**src/rtl/add_tree_acc.sv**
```systemverilog
// add_tree_acc: signed adder tree with a group accumulator behind it.
// N_IN operands go through a registered binary tree of ceil(log2(N_IN))
// levels. The tree result is then summed over a framed group of beats,
// with the bias added when the group starts.
// Ports:
//   clk, rst_n         clock, asynchronous active-low reset
//   in_valid           input beat valid
//   in_first, in_last  group framing flags (ignored when in_valid=0)
//   in_data            N_IN packed operands, element i = in_data[i*WIDTH +: WIDTH]
//   bias               sampled when a group's first beat reaches the accumulator
//   out_valid          one-cycle pulse when a group result is available
//   out_data           group result, held until the next out_valid
module add_tree_acc #(
    parameter int unsigned WIDTH = 16,
    parameter int unsigned N_IN  = 26,
    parameter int unsigned SAT   = 1
) (
    input  logic                    clk,
    input  logic                    rst_n,
    input  logic                    in_valid,
    input  logic                    in_first,
    input  logic                    in_last,
    input  logic [N_IN*WIDTH-1:0]   in_data,
    input  logic [WIDTH-1:0]        bias,
    output logic                    out_valid,
    output logic [WIDTH-1:0]        out_data
);

    localparam int unsigned L     = $clog2(N_IN);
    localparam int unsigned N_PAD = 1 << L;
    localparam int unsigned N_SRC = 2 * N_PAD - 1;
    localparam int unsigned ROOT  = 2 * N_PAD - 2;

    // Signed add, clamped when SAT!=0, otherwise modulo 2^WIDTH.
    function automatic logic [WIDTH-1:0] sat_add(input logic [WIDTH-1:0] a,
                                                 input logic [WIDTH-1:0] b);
        logic [WIDTH:0] s;
        s = {a[WIDTH-1], a} + {b[WIDTH-1], b};
        if ((SAT != 0) && (s[WIDTH] != s[WIDTH-1])) begin
            sat_add = s[WIDTH] ? {1'b1, {(WIDTH-1){1'b0}}}
                               : {1'b0, {(WIDTH-1){1'b1}}};
        end else begin
            sat_add = s[WIDTH-1:0];
        end
    endfunction

    // Node storage: leaves 0..N_PAD-1 (zero padded), then each tree level in
    // turn. Node N_PAD+i has children 2i and 2i+1, which reproduces the
    // pairing (2j, 2j+1) at every level and adds an odd trailing element to 0.
    logic [WIDTH-1:0] src    [N_SRC];
    logic [WIDTH-1:0] node_q [N_PAD-1];

    always_comb begin
        for (int i = 0; i < int'(N_SRC); i++) begin
            src[i] = '0;
        end
        for (int i = 0; i < int'(N_IN); i++) begin
            src[i] = in_data[i*WIDTH +: WIDTH];
        end
        for (int i = 0; i < int'(N_PAD) - 1; i++) begin
            src[int'(N_PAD) + i] = node_q[i];
        end
    end

    // Tree registers: load every cycle, no enable.
    always_ff @(posedge clk or negedge rst_n) begin
        if (!rst_n) begin
            for (int i = 0; i < int'(N_PAD) - 1; i++) begin
                node_q[i] <= '0;
            end
        end else begin
            for (int i = 0; i < int'(N_PAD) - 1; i++) begin
                node_q[i] <= sat_add(src[2*i], src[2*i+1]);
            end
        end
    end

    // Valid/framing flags travel alongside the tree data.
    logic [L-1:0] vld_sr;
    logic [L-1:0] first_sr;
    logic [L-1:0] last_sr;

    always_ff @(posedge clk or negedge rst_n) begin
        if (!rst_n) begin
            vld_sr   <= '0;
            first_sr <= '0;
            last_sr  <= '0;
        end else begin
            vld_sr[0]   <= in_valid;
            first_sr[0] <= in_valid & in_first;
            last_sr[0]  <= in_valid & in_last;
            for (int i = 1; i < int'(L); i++) begin
                vld_sr[i]   <= vld_sr[i-1];
                first_sr[i] <= first_sr[i-1];
                last_sr[i]  <= last_sr[i-1];
            end
        end
    end

    logic             t_vld;
    logic             t_first;
    logic             t_last;
    logic             open_q;
    logic [WIDTH-1:0] acc_q;
    logic [WIDTH-1:0] acc_base_c;
    logic [WIDTH-1:0] acc_next_c;

    assign t_vld   = vld_sr[L-1];
    assign t_first = first_sr[L-1];
    assign t_last  = last_sr[L-1];

    // A first flag, or no open group, restarts from the live bias value.
    always_comb begin
        acc_base_c = acc_q;
        if (t_first || !open_q) begin
            acc_base_c = bias;
        end
        acc_next_c = sat_add(acc_base_c, src[ROOT]);
    end

    // Accumulator, open-group bit and registered result.
    always_ff @(posedge clk or negedge rst_n) begin
        if (!rst_n) begin
            acc_q     <= '0;
            open_q    <= 1'b0;
            out_valid <= 1'b0;
            out_data  <= '0;
        end else begin
            out_valid <= t_vld & t_last;
            if (t_vld) begin
                acc_q  <= acc_next_c;
                open_q <= !t_last;
                if (t_last) begin
                    out_data <= acc_next_c;
                end
            end
        end
    end

endmodule

```
**config.mk**
```make
export PLATFORM = ihp-sg13g2
export DESIGN_NAME = add_tree_acc
export DESIGN_NICKNAME = d
export VERILOG_FILES = /design/src/rtl/add_tree_acc.sv
export SDC_FILE = /design/constraint.sdc
export NUM_CORES = 1
export LEC_CHECK = 0
export BUFFER_PORTS_ARGS = -buffer_cell sg13g2_buf_1
export CAP_MARGIN = 20
export CORE_MARGIN = 20
export CORE_UTILIZATION = 35
export DETAILED_ROUTE_END_ITERATION = 8
export GPL_ROUTABILITY_DRIVEN = 0
export PLACE_DENSITY = 0.63
export REMOVE_ABC_BUFFERS = 1
export SLEW_MARGIN = 20
export SYNTH_ARGS = -nofsm -noshare
export SYNTH_HDL_FRONTEND = slang
export SYNTH_SLANG_ARGS = --single-unit
```
**constraint.sdc**
```tcl
create_clock -name clk -period 3.4 [get_ports clk]
set_clock_uncertainty 0.15 [all_clocks]
set_input_delay 0.17 -clock clk [delete_from_list [all_inputs] [get_ports clk]]
set_output_delay 0.17 -clock clk [all_outputs]
set_load 0.02 [all_outputs]
```
**ihp-sg13g2_excerpts/config.mk**
```make
# Some lines of ihp-sg13g2/config.mk
# The design's config.mk overrides what is set with ?=.
export DONT_USE_CELLS += \
sg13g2_lgcp_1 \
sg13g2_sighold \
sg13g2_slgcp_1 \
sg13g2_dfrbp_2
export MIN_ROUTING_LAYER    ?= Metal2
export MAX_ROUTING_LAYER    ?= Metal5
```
**ihp-sg13g2_excerpts/tech.lef**
```lef
# Some lines of ihp-sg13g2/lef/sg13g2_tech.lef
LAYER Metal1
  TYPE ROUTING ;
  DIRECTION HORIZONTAL ;
  PITCH 0.42 ;
  WIDTH 0.16 ;
END Metal1
LAYER Metal2
  TYPE ROUTING ;
  DIRECTION VERTICAL ;
  PITCH 0.48 ;
  WIDTH 0.20 ;
END Metal2
LAYER Metal3
  TYPE ROUTING ;
  DIRECTION HORIZONTAL ;
  PITCH 0.42 ;
  WIDTH 0.20 ;
END Metal3
LAYER Metal4
  TYPE ROUTING ;
  DIRECTION VERTICAL ;
  PITCH 0.48 ;
  WIDTH 0.20 ;
END Metal4
LAYER Metal5
  TYPE ROUTING ;
  DIRECTION HORIZONTAL ;
  PITCH 0.42 ;
  WIDTH 0.20 ;
END Metal5
# Some lines of ihp-sg13g2/lef/sg13g2_stdcell.lef
SITE CoreSite
  CLASS CORE ;
  SIZE 0.48 BY 3.78 ;
END CoreSite
```
**ihp-sg13g2_excerpts/setRC.tcl**
```tcl
# Some lines of ihp-sg13g2/setRC.tcl
# Resistance in kohm and capacitance in pF, per um of wire. Final timing uses extracted values instead.
set_layer_rc -layer Metal2 -resistance 2.53519E-03 -capacitance 1.69121E-04
set_layer_rc -layer Metal3 -resistance 1.54329E-03 -capacitance 1.82832E-04
set_layer_rc -layer Metal4 -resistance 6.31424E-04 -capacitance 1.66454E-04
set_layer_rc -layer Metal5 -resistance 6.84051E-04 -capacitance 8.57431E-05
set_wire_rc -signal -resistance 2.07259E-03 -capacitance 1.73072E-04
set_wire_rc -clock -resistance 2.48603E-03 -capacitance 1.44812E-04
```
**ihp-sg13g2_excerpts/cells.lib**
```liberty
/* Excerpt of the cell library that the flow read, with its values unchanged. Cells: for some kinds
   of gate, the type with the most instances after synthesis (run 1). It also covers part of the
   worst setup path after layout (run 1). Some of that path's arcs have their delay table, with only
   the index points near the path's slews and loads. Of an arc's conditions, only those that set its
   delay on the path are kept. Further tables are examples, with their first few index points only.
   Other cells, attributes and tables are omitted. */
/* ihp-sg13g2/lib/sg13g2_stdcell_typ_1p20V_25C.lib */
library (sg13g2_stdcell_typ_1p20V_25C) {
  delay_model : table_lookup;
  capacitive_load_unit (1,pf);
  leakage_power_unit : "1pW";
  time_unit : "1ns";
  voltage_unit : "1V";
  nom_temperature : 25;
  nom_voltage : 1.2;
  operating_conditions (sg13g2_stdcell_typ_1p20V_25C) {
    process : 1;
    temperature : 25;
    voltage : 1.2;
  }
  power_lut_template (POWER_7x7ds1) {
    variable_1 : input_transition_time;
    variable_2 : total_output_net_capacitance;
  }
  lu_table_template (TIMING_DELAY_7x7ds1) {
    variable_1 : input_net_transition;
    variable_2 : total_output_net_capacitance;
  }
  power_lut_template (passive_POWER_7x1ds1) {
    variable_1 : input_transition_time;
  }
  cell (sg13g2_a221oi_1) {
    area : 14.5152;
    pin (Y) {
      direction : "output";
      function : "!((A1*A2)+(B1*B2)+C1)";
      max_capacitance : 0.3;
      timing () {
        related_pin : "B1";
        timing_sense : negative_unate;
        timing_type : combinational;
        when : "(A1 * !A2 * B2 * !C1)";
        cell_rise (TIMING_DELAY_7x7ds1) {
          index_1 ("0.0186, 0.0966, 0.174");
          index_2 ("0.001, 0.0234, 0.039");
          values ( \
            "0.0954356, 0.296232, 0.433787", \
            "0.122105, 0.32595, 0.464102", \
            "0.141586, 0.351917, 0.490416" \
          );
        }
      }
    }
    pin (A1) {
      direction : "input";
      capacitance : 0.00296655;
    }
    pin (A2) {
      direction : "input";
      capacitance : 0.00300247;
    }
    pin (B1) {
      direction : "input";
      capacitance : 0.00292453;
    }
    pin (B2) {
      direction : "input";
      capacitance : 0.00302059;
    }
    pin (C1) {
      direction : "input";
      capacitance : 0.0028559;
    }
  }
  cell (sg13g2_and3_1) {
    area : 12.7008;
    pin (X) {
      direction : "output";
      function : "(A*B*C)";
      max_capacitance : 0.3;
      timing () {
        related_pin : "C";
        timing_sense : positive_unate;
        timing_type : combinational;
        cell_rise (TIMING_DELAY_7x7ds1) {
          index_1 ("0.0966, 0.174, 0.3294");
          index_2 ("0.001, 0.0234, 0.039");
          values ( \
            "0.132, 0.208011, 0.252019", \
            "0.152779, 0.230248, 0.274508", \
            "0.18448, 0.264937, 0.309197" \
          );
        }
      }
    }
    pin (A) {
      direction : "input";
      capacitance : 0.00253572;
    }
    pin (B) {
      direction : "input";
      capacitance : 0.00251441;
    }
    pin (C) {
      direction : "input";
      capacitance : 0.00252248;
    }
  }
  cell (sg13g2_buf_1) {
    area : 7.2576;
    cell_leakage_power : 110.317;
    pin (X) {
      direction : "output";
      function : "A";
      max_capacitance : 0.3;
    }
    pin (A) {
      direction : "input";
      capacitance : 0.00226339;
    }
  }
  cell (sg13g2_dfrbpq_1) {
    area : 48.9888;
    cell_leakage_power : 510.516;
    pin (Q) {
      direction : "output";
      function : "IQ";
      max_capacitance : 0.3;
    }
    pin (CLK) {
      direction : "input";
      capacitance : 0.00276968;
      internal_power () {
        rise_power (passive_POWER_7x1ds1) {
          index_1 ("0.0186, 0.0966");
          values ( \
            "0.0110468, 0.0106605" \
          );
        }
      }
    }
    pin (D) {
      direction : "input";
      capacitance : 0.00141962;
    }
    pin (RESET_B) {
      direction : "input";
      capacitance : 0.00508666;
    }
    ff (IQ,IQN) {
      clear : "RESET_B'";
      clocked_on : "CLK";
      next_state : "D";
    }
  }
  cell (sg13g2_dlygate4sd3_1) {
    area : 16.3296;
    pin (X) {
      direction : "output";
      function : "A";
      max_capacitance : 0.3;
      timing () {
        related_pin : "A";
        timing_sense : positive_unate;
        timing_type : combinational;
        cell_fall (TIMING_DELAY_7x7ds1) {
          index_1 ("0.0186, 0.0966");
          index_2 ("0.001, 0.0234, 0.039");
          values ( \
            "0.35893, 0.437052, 0.476526", \
            "0.402075, 0.480173, 0.51913" \
          );
        }
      }
    }
    pin (A) {
      direction : "input";
      capacitance : 0.00150175;
    }
  }
  cell (sg13g2_o21ai_1) {
    area : 9.072;
    cell_leakage_power : 126.64;
    pin (Y) {
      direction : "output";
      function : "!((A1+A2)*B1)";
      max_capacitance : 0.3;
      timing () {
        related_pin : "A1";
        timing_sense : negative_unate;
        timing_type : combinational;
        cell_rise (TIMING_DELAY_7x7ds1) {
          index_1 ("0.0966, 0.174");
          index_2 ("0.001, 0.0234");
          values ( \
            "0.0953483, 0.256032", \
            "0.113884, 0.283765" \
          );
        }
      }
    }
    pin (A1) {
      direction : "input";
      capacitance : 0.00337155;
    }
    pin (A2) {
      direction : "input";
      capacitance : 0.0033406;
    }
    pin (B1) {
      direction : "input";
      capacitance : 0.00320963;
    }
  }
  cell (sg13g2_or4_1) {
    area : 14.5152;
    pin (X) {
      direction : "output";
      function : "(A+B+C+D)";
      max_capacitance : 0.3;
      timing () {
        related_pin : "B";
        timing_sense : positive_unate;
        timing_type : combinational;
        cell_fall (TIMING_DELAY_7x7ds1) {
          index_1 ("0.0186, 0.0966");
          index_2 ("0.001, 0.0234");
          values ( \
            "0.181325, 0.268258", \
            "0.207851, 0.294941" \
          );
        }
      }
    }
    pin (A) {
      direction : "input";
      capacitance : 0.00258785;
    }
    pin (B) {
      direction : "input";
      capacitance : 0.00249715;
    }
    pin (C) {
      direction : "input";
      capacitance : 0.00246439;
    }
    pin (D) {
      direction : "input";
      capacitance : 0.00238229;
    }
  }
  cell (sg13g2_xnor2_1) {
    area : 14.5152;
    cell_leakage_power : 194.767;
    pin (Y) {
      direction : "output";
      function : "!(A^B)";
      max_capacitance : 0.3;
      internal_power () {
        related_pin : "B";
        rise_power (POWER_7x7ds1) {
          index_1 ("0.0186, 0.0966, 0.174");
          index_2 ("0.001, 0.0234, 0.039");
          values ( \
            "0.00795466, 0.0079216, 0.00774113", \
            "0.00761747, 0.00777512, 0.00773681", \
            "0.00762305, 0.00778906, 0.00773407" \
          );
        }
      }
    }
    pin (A) {
      direction : "input";
      capacitance : 0.00562179;
    }
    pin (B) {
      direction : "input";
      capacitance : 0.00508831;
    }
  }
}
```
; ---- Cells and area after synthesis (run 1), for the excerpt's cell types
[synth_cell_usage]
columns = lib_cell, count, total_area_um2
row1 = o21ai_1, 683, 6196.2
row2 = xnor2_1, 537, 7794.7
row3 = buf_1, 500, 3628.8
row4 = dfrbpq_1, 481, 23563.6
row5 = a221oi_1, 83, 1204.8
row6 = and3_1, 37, 469.9
row7 = or4_1, 10, 145.2
row8 = other types (32), 2370, 22563.9
row9 = total, 4701, 65567.0

; ---- Slew, load and delay along the final worst setup path (run 1)
; With extracted wires. A load is pins plus wire; the timer also models wire resistance, so a delay can differ from the table's value at that load.
[layout_launch]
kind = input to register
port_arrival_ns = 0.1700
[layout_arcs]
columns = lib_cell, arc, edge_in_out, input_wire_delay_ns, input_slew_ns, fanout, output_load_pF, arc_delay_ns
row1 = dlygate4sd3_1, A to X, rise to rise, 0.0001, 0.0002, 1, 0.0089, 0.3630
row2 = buf_1, A to X, rise to rise, 0.0001, 0.0557, 4, 0.0220, 0.1273
row3 = and3_1, C to X, rise to rise, 0.0002, 0.0972, 1, 0.0049, 0.1454
row4 = o21ai_1, A2 to Y, rise to fall, 0.0000, 0.0393, 4, 0.0236, 0.1433
row5 = o21ai_1, A1 to Y, fall to rise, 0.0005, 0.1510, 3, 0.0117, 0.1885
row6 = a221oi_1, A1 to Y, rise to fall, 0.0000, 0.1534, 1, 0.0039, 0.1202
row7 = or4_1, B to X, fall to fall, 0.0000, 0.0930, 3, 0.0145, 0.2588
row8 = a221oi_1, B2 to Y, fall to rise, 0.0001, 0.0789, 3, 0.0119, 0.2277
row9 = o21ai_1, A1 to Y, rise to fall, 0.0002, 0.2099, 2, 0.0098, 0.1431
row10 = a221oi_1, B1 to Y, fall to rise, 0.0001, 0.0937, 2, 0.0119, 0.2205
row11 = o21ai_1, A2 to Y, rise to fall, 0.0001, 0.2088, 4, 0.0202, 0.1894
row12 = a21oi_1, A2 to Y, fall to rise, 0.0003, 0.1500, 1, 0.0050, 0.1205
row13 = nor2_1, B to Y, rise to fall, 0.0000, 0.0780, 1, 0.0023, 0.0421
row14 = dlygate4sd3_1, A to X, fall to fall, 0.0000, 0.0332, 1, 0.0041, 0.3778
row15 = a221oi_1, C1 to Y, fall to rise, 0.0000, 0.0399, 1, 0.0021, 0.0770
row16 = dlygate4sd3_1, A to X, rise to rise, 0.0000, 0.0970, 1, 0.0040, 0.3962
[layout_path_end]
arrival_time_ns = 3.3130
required_time_ns = 3.4642
path_slack_ns = 0.1513

==> results of run 1 <==
==> path summary, 6_finish.rpt <==
| kind | from | cells after the start | slack (ns) | end |
|---|---|---|---|---|
| max | in_data[80] | 16 | 0.15 | node_q[462] |
| max reg2reg | node_q[192] | 14 | 0.60 | node_q[86] |
| max in group asynchronous | rst_n | 5 | 1.97 | acc_q[0] |
| min in group asynchronous | rst_n | 1 | 0.14 | node_q[237] |
| min | node_q[289] | 0 | 0.04 | node_q[129] |
| min reg2reg | node_q[289] | 0 | 0.04 | node_q[129] |
==> cells in the final DEF, fill, tap and decap left out, types with 3 or more instances in the layout <==
cell	n
nand4_1	34
inv_1	180
a22oi_1	48
a21oi_1	279
buf_16	82
mux2_1	49
or4_1	10
or3_1	17
nand2_1	299
nor3_1	100
nor2b_1	40
and2_1	117
nor2_1	366
nand2b_1	75
xor2_1	158
buf_2	4
dlygate4sd3_1	360
and4_1	9
nand3_1	96
nor2_2	5
a21o_1	115
xnor2_1	537
dfrbpq_1	481
nand3b_1	27
nand2_2	3
a221oi_1	83
or2_1	119
nor3_2	4
and3_1	37
nor4_1	20
o21ai_1	683
buf_1	591
nor4_2	4
==> kinds of logic after synthesis <==
family	Yosys count	synth area share, %
AO/OA/AOI/OAI	1210	18.21
XOR/XNOR	695	15.39
buffers and inverters	881	10.86
flip-flops	481	35.94
multiplexers	49	1.356
AND/OR/NAND/NOR	1385	18.24
==> power by group through the flow <==
| stage | Sequential [µW] | Clock (µW) | Combinational (µW) |
|---|---|---|---|
| 2_1_floorplan | 11400 | 0 | 6760 |
| 3_3_place_gp | 11800 | 0 | 8530 |
| 3_5_place_dp | 11800 | 0 | 8700 |
| 4_1_cts | 11800 | 5300 | 9170 |
| 5_1_grt | 12000 | 5520 | 10300 |
| 6_report | 11800 | 5220 | 9110 |
==> layout make-up <==
cell class	count	area [µm²]	area share, %
inverters	179	974.3	1.328
multi-input cells	3339	34880	47.54
repair buffers	956	10220	13.93
clock buffers	82	3720	5.069
diodes	2	10.89	0.01484
clock inverters	1	5.443	0.007418
flip-flops and latches	481	23560	32.11
==> registers in the layout, summed over array words and instances (netlist names) <==
| signal | flops |
|---|---|
| out_valid | 1 |
| vld_sr | 5 |
| first_sr | 5 |
| open_q | 1 |
| out_data | 16 |
| acc_q | 16 |
| node_q | 432 |
| last_sr | 5 |
==> per-stage QoR <==
step           instance area [µm²]  hold slack [ns]
3_3_place_gp                 63750          0.03399
6_report                     73370          0.03630
3_5_place_dp                 63750          0.03422
4_1_cts                      73140        0.0004198
2_1_floorplan                59420          0.03358
5_1_grt                      73370       0.00002365
==> repair_timing <==
action,4_1_cts,5_1_grt
setup buffers,0,1
hold endpoints to repair,174,11
endpoints found under the setup margin,0,1
hold buffers,347,13
==> metal layers <==
metal | part of all wire [%] | track usage [%]
Metal4 | 2.7 | 0.2345
Metal5 | 0 | 0
Metal3 | 43 | 10.99
Metal2 | 55 | 17.06
==> results.tsv, run 1 <==
metric	value	unit
die width	472.8	µm
Yosys top cell by area	dfrbpq_1	
Metal3 WL	52.35	mm
top-count cell post-synth	o21ai_1	
status	finished, violations left	
WP data arrival	3.31	ns
Crit path buffers/inverters	4	
Setup CP Type	input port to register	
final worst slack	0.1513	ns
RSZ-0062 raised after global routing	false	
max-slew violations	0	
switch share	29.39	%
share of layout cells above drive strength 1	2.144	%
DIE HEIGHT	472.8	µm
Die ar.	223600	µm²
global-route wire length before repair	189.7	mm
Max stage delay on crit path	0.40	ns
pwr dens	355.8	nW/µm²
Combinational Power Share	34.9	%
Metal4 routed WL	3.366	mm
drt drc	0	
Slew headroom	82.58	%
HPWL after detailed placement	98.39	mm
Core Box Area	184700	µm²
port bufs	453	
Max Cap Viol	0	
crit path launch type	input port	
Sw Pwr	7674	µW
Metal2 wire length	66.81	mm
crit path max-delay cell type	dlygate4sd3_1	
clock sink count	481	
Final Hold Vio Count	0	
post-synth cell types	39	
largest net degree at the start of global routing	17	
Top FF cell, synth	dfrbpq_1	
Tapcell Cnt	0	
sequential element share of the synthesized area	35.94	%
non-filler instance count after layout	5040	
clock-pin transition on the worst setup and hold timing paths	0.02	ns
Final Setup Violations	0	
PnR Total Power	26110	µW
DR vias/cell	5.929	
1st-pass router iterations	4	
dpl cells	4594	
final worst path period share	95.55	%
Nets	5472	
antenna violations before repair	2	
H-tree levels	4	
TritonCTS clock tree	done	
internal power	18430	µW
initial drt markers	1243	
FF+latch count, synth	481	
Cell Chain, Critical Path	dlygate4sd3_1 > buf_1 > and3_1 > o21ai_1 > o21ai_1 > a221oi_1 > or4_1 > a221oi_1 > o21ai_1 > a221oi_1 > o21ai_1 > a21oi_1 > nor2_1 > dlygate4sd3_1 > a221oi_1 > dlygate4sd3_1	
clock network fraction of total power	20.0	%
synthesized cell area	65570	µm²
Leakage	7.442	µW
vias	29883	
Clock Latency Late Sink	0.33	ns
WP data required	3.46	ns
Hold Path Class	register to register	
Least-Margin Pin Slew	0.4367	ns
area delta synth->final	11.90	%
delay-heaviest family, CP	compound AO/OA/AOI/OAI gates	
io pins	454	
total global-route track usage	6.923	%
total wire length	122.5	mm
vias in the first global route	30161	
Worst Path Max Fanout	4	
Rows	113	
Setup crit end kind	register	
final setup TNS	0	ns
Final Critical Period	3.249	ns
Post-synth top cells	683 x o21ai_1, 537 x xnor2_1, 500 x buf_1, 481 x dfrbpq_1, 366 x nor2_1	
share of the synthesized area in the top cell type	35.94	%
Initial Util	35.49	%
VDD IR max	25.19	mV
Gate Count Post-Synth	4701	
fmax	0.3078	GHz
Setup WS pre-CTS	0.3820	ns
routed length per instance	24.31	µm
DRT antenna net count	0	
share of total power in sequential cells	45.1	%
Core Util, Final	39.72	%
# fillers	11448	
max-fanout violation count	1	
cts bufs inserted	78	
clock root buffer	buf_16	
CTS max path bufs	3	
Synth warnings	1	
violated checks	fanout limit	
post-CTS sizing	0	
GRT Residual Overflow	0	
most area-consuming cells after synthesis	dfrbpq_1 36%, xnor2_1 12%, o21ai_1 9.5%	
syn avg cell area	13.95	µm²
Power figures use the tool's default switching activity.
==> inputs of run 2 (changes only) <==
Settings changed: CORE_UTILIZATION 35 to 61, PLACE_DENSITY 0.63 to 0.95.
==> run 2 against run 1 <==
  * The flow still finishes with violations (fanout limit)
  * Fmax down 0.25%
  * Via count is 8.6% higher
  * Clock power barely moved
  * Hold slack got worse by 0.0039 ns
  * Sequential cell count stayed put
  * Critical path depth stayed put
  * Cell count shrank 4.8%
  * Setup slack worse by 0.0081 ns
  * Critical endpoint is now node_q[318]
  * Largest cell class unchanged
  * Largest power group unchanged
==> results.tsv, run 2 (synthesis results as in run 1) <==
metric	value	unit
cell area after placement	63730	µm²
Multi-input gate area	34880	µm²
DIE HEIGHT	367.9	µm
hold_buf cts	123	
Rows	86	
total wire length	131.3	mm
port bufs	453	
share of layout cells above drive strength 1	2.231	%
cts bufs inserted	78	
max-fanout violation count	1	
max-slew violations	0	
Die ar.	135300	µm²
Metal2 wire length	69.04	mm
Tapcell Cnt	0	
register bank with the most flops	node_q	
VDD IR max	12.04	mV
Metal3 WL	50.91	mm
final worst slack	0.1432	ns
Nets	5230	
Hold Path Class	register to register	
most common cell after layout, fill and taps aside	o21ai_1	
antenna violations before repair	2	
die width	367.9	µm
Initial Util	61.61	%
drt drc	0	
io pins	454	
HPWL after detailed placement	95.66	mm
vias in the first global route	30193	
Setup crit end kind	register	
area delta synth->final	5.941	%
Setup Buffers After CTS	0	
sequential cell area	23560	µm²
post-CTS sizing	0	
Design Area, Final	69460	µm²
DRT antenna net count	0	
WP data required	3.45	ns
status	finished, violations left	
Final Setup Violations	0	
TritonCTS clock tree	done	
Metal4 routed WL	11.03	mm
final setup TNS	0	ns
Setup CP Type	input port to register	
max reg flops	432	
Least-Margin Pin Slew	0.4535	ns
clock sink count	481	
Max Cap Viol	0	
Leakage	2.878	µW
Clock Latency Late Sink	0.32	ns
CTS max path bufs	3	
DR vias/cell	6.768	
# fillers	4754	
Final Hold Vio Count	0	
global-route wire length before repair	203.6	mm
largest net degree at the start of global routing	17	
most frequent cells in the layout	683 x o21ai_1, 587 x buf_1, 537 x xnor2_1, 481 x dfrbpq_1, 366 x nor2_1	
violated checks	fanout limit	
pwr dens	378.2	nW/µm²
H-tree levels	4	
PnR Total Power	26270	µW
RSZ-0062 raised after global routing	false	
ANT cells	0	
clock-pin transition on the worst setup and hold timing paths	0.02	ns
routed length per instance	27.39	µm
highest metal used	Metal5	
WP data arrival	3.30	ns
vias	32458	
Final Critical Period	3.257	ns
Setup WS pre-CTS	0.5105	ns
crit path launch type	input port	
1st-pass router iterations	5	
total global-route track usage	12.20	%
clock root buffer	buf_16	
Slew headroom	81.91	%
Worst Path Max Fanout	5	
GRT Residual Overflow	0	
initial drt markers	2444	
Core Box Area	106400	µm²
final worst path period share	95.79	%
Largest regs	node_q (432), acc_q (16), out_data (16)	
fmax	0.3070	GHz
run 2: cell types whose count changed in the layout (fill, tap and decap cells not counted):
cell	previous run	this run
buf_4	1	0
antennanp	2	0
buf_8	0	1
dlygate4sd3_1	360	123
buf_1	591	587
buf_2	4	3
run 2: metrics by stage:
stage,util [%],hold WS (ns),cells
after global routing,65.27,0.007162,4796
after floorplan,-,0.03358,3999
after detailed placement,59.89,0.03422,4590
final,65.27,0.03237,4796
after global placement,59.89,0.03395,4590
after CTS,65.27,0.0002778,4796
run 2: area by class of cell:
type | instances | share of cell area [%]
clock buffer | 82 | 5.355
multi-input combinational | 3339 | 50.22
clock inverter | 1 | 0.007836
inverter | 179 | 1.403
sequential | 481 | 33.92
timing repair buffer | 714 | 9.098
run 2: critical path: stages:
cell,delay [ns]
dlygate4sd3_1,0.37
buf_1,0.11
a21o_1,0.13
a221oi_1,0.26
o21ai_1,0.19
a221oi_1,0.28
o21ai_1,0.17
nor4_1,0.22
nor4_2,0.12
o21ai_1,0.13
nand2_1,0.13
a21o_1,0.14
a22oi_1,0.07
dlygate4sd3_1,0.38
o21ai_1,0.04
dlygate4sd3_1,0.37
run 2: path summary, 6_finish.rpt:
kind	startpoint	to	slack (ns)	cells after the start
worst max-delay path	in_data[352]	node_q[318]	0.14	16
worst min-delay path	node_q[292]	node_q[132]	0.03	0
worst max register to register	node_q[336]	node_q[162]	0.49	13
worst min register to register	node_q[292]	node_q[132]	0.03	0
max in group asynchronous	rst_n	node_q[95]	1.99	6
min in group asynchronous	rst_n	node_q[300]	0.16	2
run 2: routing by layer:
metal / track usage (%) / vias to the layer above
Metal5: 0.08987 / -
Metal2: 32.75 / 14743
Metal4: 1.004 / 29
Metal3: 16.70 / 1769
Metal1: - / 15917
run 2: power breakdown:
group	switching [µW]	total, µW	internal [µW]
Sequential	1340	11800	10500
Clock	1700	5200	3500
Combinational	5090	9230	4130
Total	8130	26300	18100
==> inputs of run 3 (changes only) <==
Settings changed: CORE_MARGIN 20 to not set.
==> run 3 against run 2 <==
  * The flow still finishes with violations (fanout limit)
  * Global-route usage about the same
  * Sequential power about the same
  * Die area decreased by 2.7%
  * Via count decreased by 0.62%
  * Register-to-register slack improved by 0.09 ns
  * Clock power about the same
  * Power decreased by 0.41%
  * Sequential cell count unchanged
  * Largest cell class unchanged
  * Highest routed layer unchanged
==> results.tsv, run 3 (synthesis results as in run 1) <==
metric	value	unit
H-tree levels	4	
die width	362.9	µm
largest net degree at the start of global routing	17	
Setup crit end kind	register	
Core Box Area	106400	µm²
register bank with the most flops	node_q	
final setup TNS	0	ns
VDD IR max	8.520	mV
final worst path period share	96.15	%
crit path launch type	input port	
routed length per instance	26.51	µm
DIE HEIGHT	362.9	µm
total global-route track usage	12.23	%
1st-pass router iterations	5	
pwr dens	373.5	nW/µm²
RSZ-0062 raised after global routing	false	
Final Critical Period	3.269	ns
Final Setup Violations	0	
# fillers	4780	
Rows	86	
clock root buffer	buf_16	
Hold Path Class	register to register	
fmax	0.3059	GHz
Initial Util	61.61	%
CTS max path bufs	3	
Setup CP Type	input port to register	
most frequent cells in the layout	683 x o21ai_1, 591 x buf_1, 537 x xnor2_1, 481 x dfrbpq_1, 366 x nor2_1	
clock sink count	481	
total wire length	128.2	mm
hold slack final	0.03978	ns
status	finished, violations left	
Max Cap Viol	0	
vias in the first global route	30159	
initial drt markers	2795	
WP data arrival	3.31	ns
TritonCTS clock tree	done	
DRT antenna net count	0	
Tapcell Cnt	0	
port bufs	453	
Metal3 WL	49.08	mm
DR vias/cell	6.673	
max reg flops	432	
Slew headroom	82.65	%
GRT Residual Overflow	0	
area delta synth->final	6.818	%
Largest regs	node_q (432), acc_q (16), out_data (16)	
violated checks	fanout limit	
HPWL after detailed placement	94.85	mm
Setup WS pre-CTS	0.5078	ns
Multi-input gate area	34880	µm²
final worst slack	0.1309	ns
dpl cells	4592	
Least-Margin Pin Slew	0.4351	ns
Die ar.	131700	µm²
Metal4 routed WL	11.62	mm
most common cell after layout, fill and taps aside	o21ai_1	
ANT cells	0	
post-CTS sizing	0	
Final Hold Vio Count	0	
Worst Path Max Fanout	5	
vias	32256	
Clock Latency Late Sink	0.32	ns
drt drc	0	
WP data required	3.44	ns
clock-pin transition on the worst setup and hold timing paths	0.02	ns
sequential cell area	23560	µm²
share of layout cells above drive strength 1	2.213	%
io pins	454	
antenna violations before repair	0	
max-slew violations	0	
Metal2 wire length	67.09	mm
Leakage	2.836	µW
Nets	5268	
non-filler instance count after layout	4834	
cts bufs inserted	78	
Core Util, Final	65.82	%
global-route wire length before repair	198.5	mm
max-fanout violation count	1	
## run 3: changes by cell type in the layout (fill, tap and decap cells not counted), sizes merged
cell         delta
dlygate4sd3    +34
buf             +4
## run 3: per-layer routing
layer	track usage [%]	part of all wire [%]	up-vias
Metal1	-	-	15980
Metal2	32.74	52	14451
Metal3	16.67	38	1800
Metal4	1.101	9.1	25
Metal5	0.1167	0.28	-
## run 3: repair_timing
item,CTS,global route
hold buffers,155,2
setup buffers,0,2
setup endpoints to repair,0,1
endpoints found under the hold margin,101,1
## run 3: layout make-up
class / instances / area share (%)
multi-input cells: 3339 / 49.80
clock buffers: 82 / 5.311
clock inverters: 1 / 0.007772
flip-flops and latches: 481 / 33.64
inverters: 179 / 1.391
repair buffers: 752 / 9.844
## run 3: report_power, final
part	total [µW]	internal, µW	switching [µW]
logic	9160	4160	5010
registers	11800	10500	1310
clock network	5180	3500	1670
## run 3: worst paths after layout
kind	start	to	slack, ns	cells after the start
min in group asynchronous	rst_n	node_q[372]	0.14	1
worst max-delay path	in_data[368]	node_q[318]	0.13	16
max in group asynchronous	rst_n	node_q[316]	1.96	6
worst max register to register	open_q	acc_q[8]	0.58	13
worst min-delay path	last_sr[3]	last_sr[4]	0.04	0
worst min register to register	last_sr[3]	last_sr[4]	0.04	0
## run 3: critical path, stage by stage
cell and delay [ns]:
dlygate4sd3_1 0.36, buf_1 0.11, a21o_1 0.16, a221oi_1 0.24
o21ai_1 0.19, a221oi_1 0.29, o21ai_1 0.17, nor4_1 0.21
nor4_2 0.12, o21ai_1 0.13, nand2_1 0.13, a21o_1 0.14
a22oi_1 0.07, dlygate4sd3_1 0.38, o21ai_1 0.04, dlygate4sd3_1 0.39
## run 3: per-stage QoR
stage          instance area [µm²]  total power (µW)
2_1_floorplan                59420             18210
5_1_grt                      70040             27560
3_3_place_gp                 63740             20040
3_5_place_dp                 63740             20530
6_report                     70040             26160
4_1_cts                      69990             26050
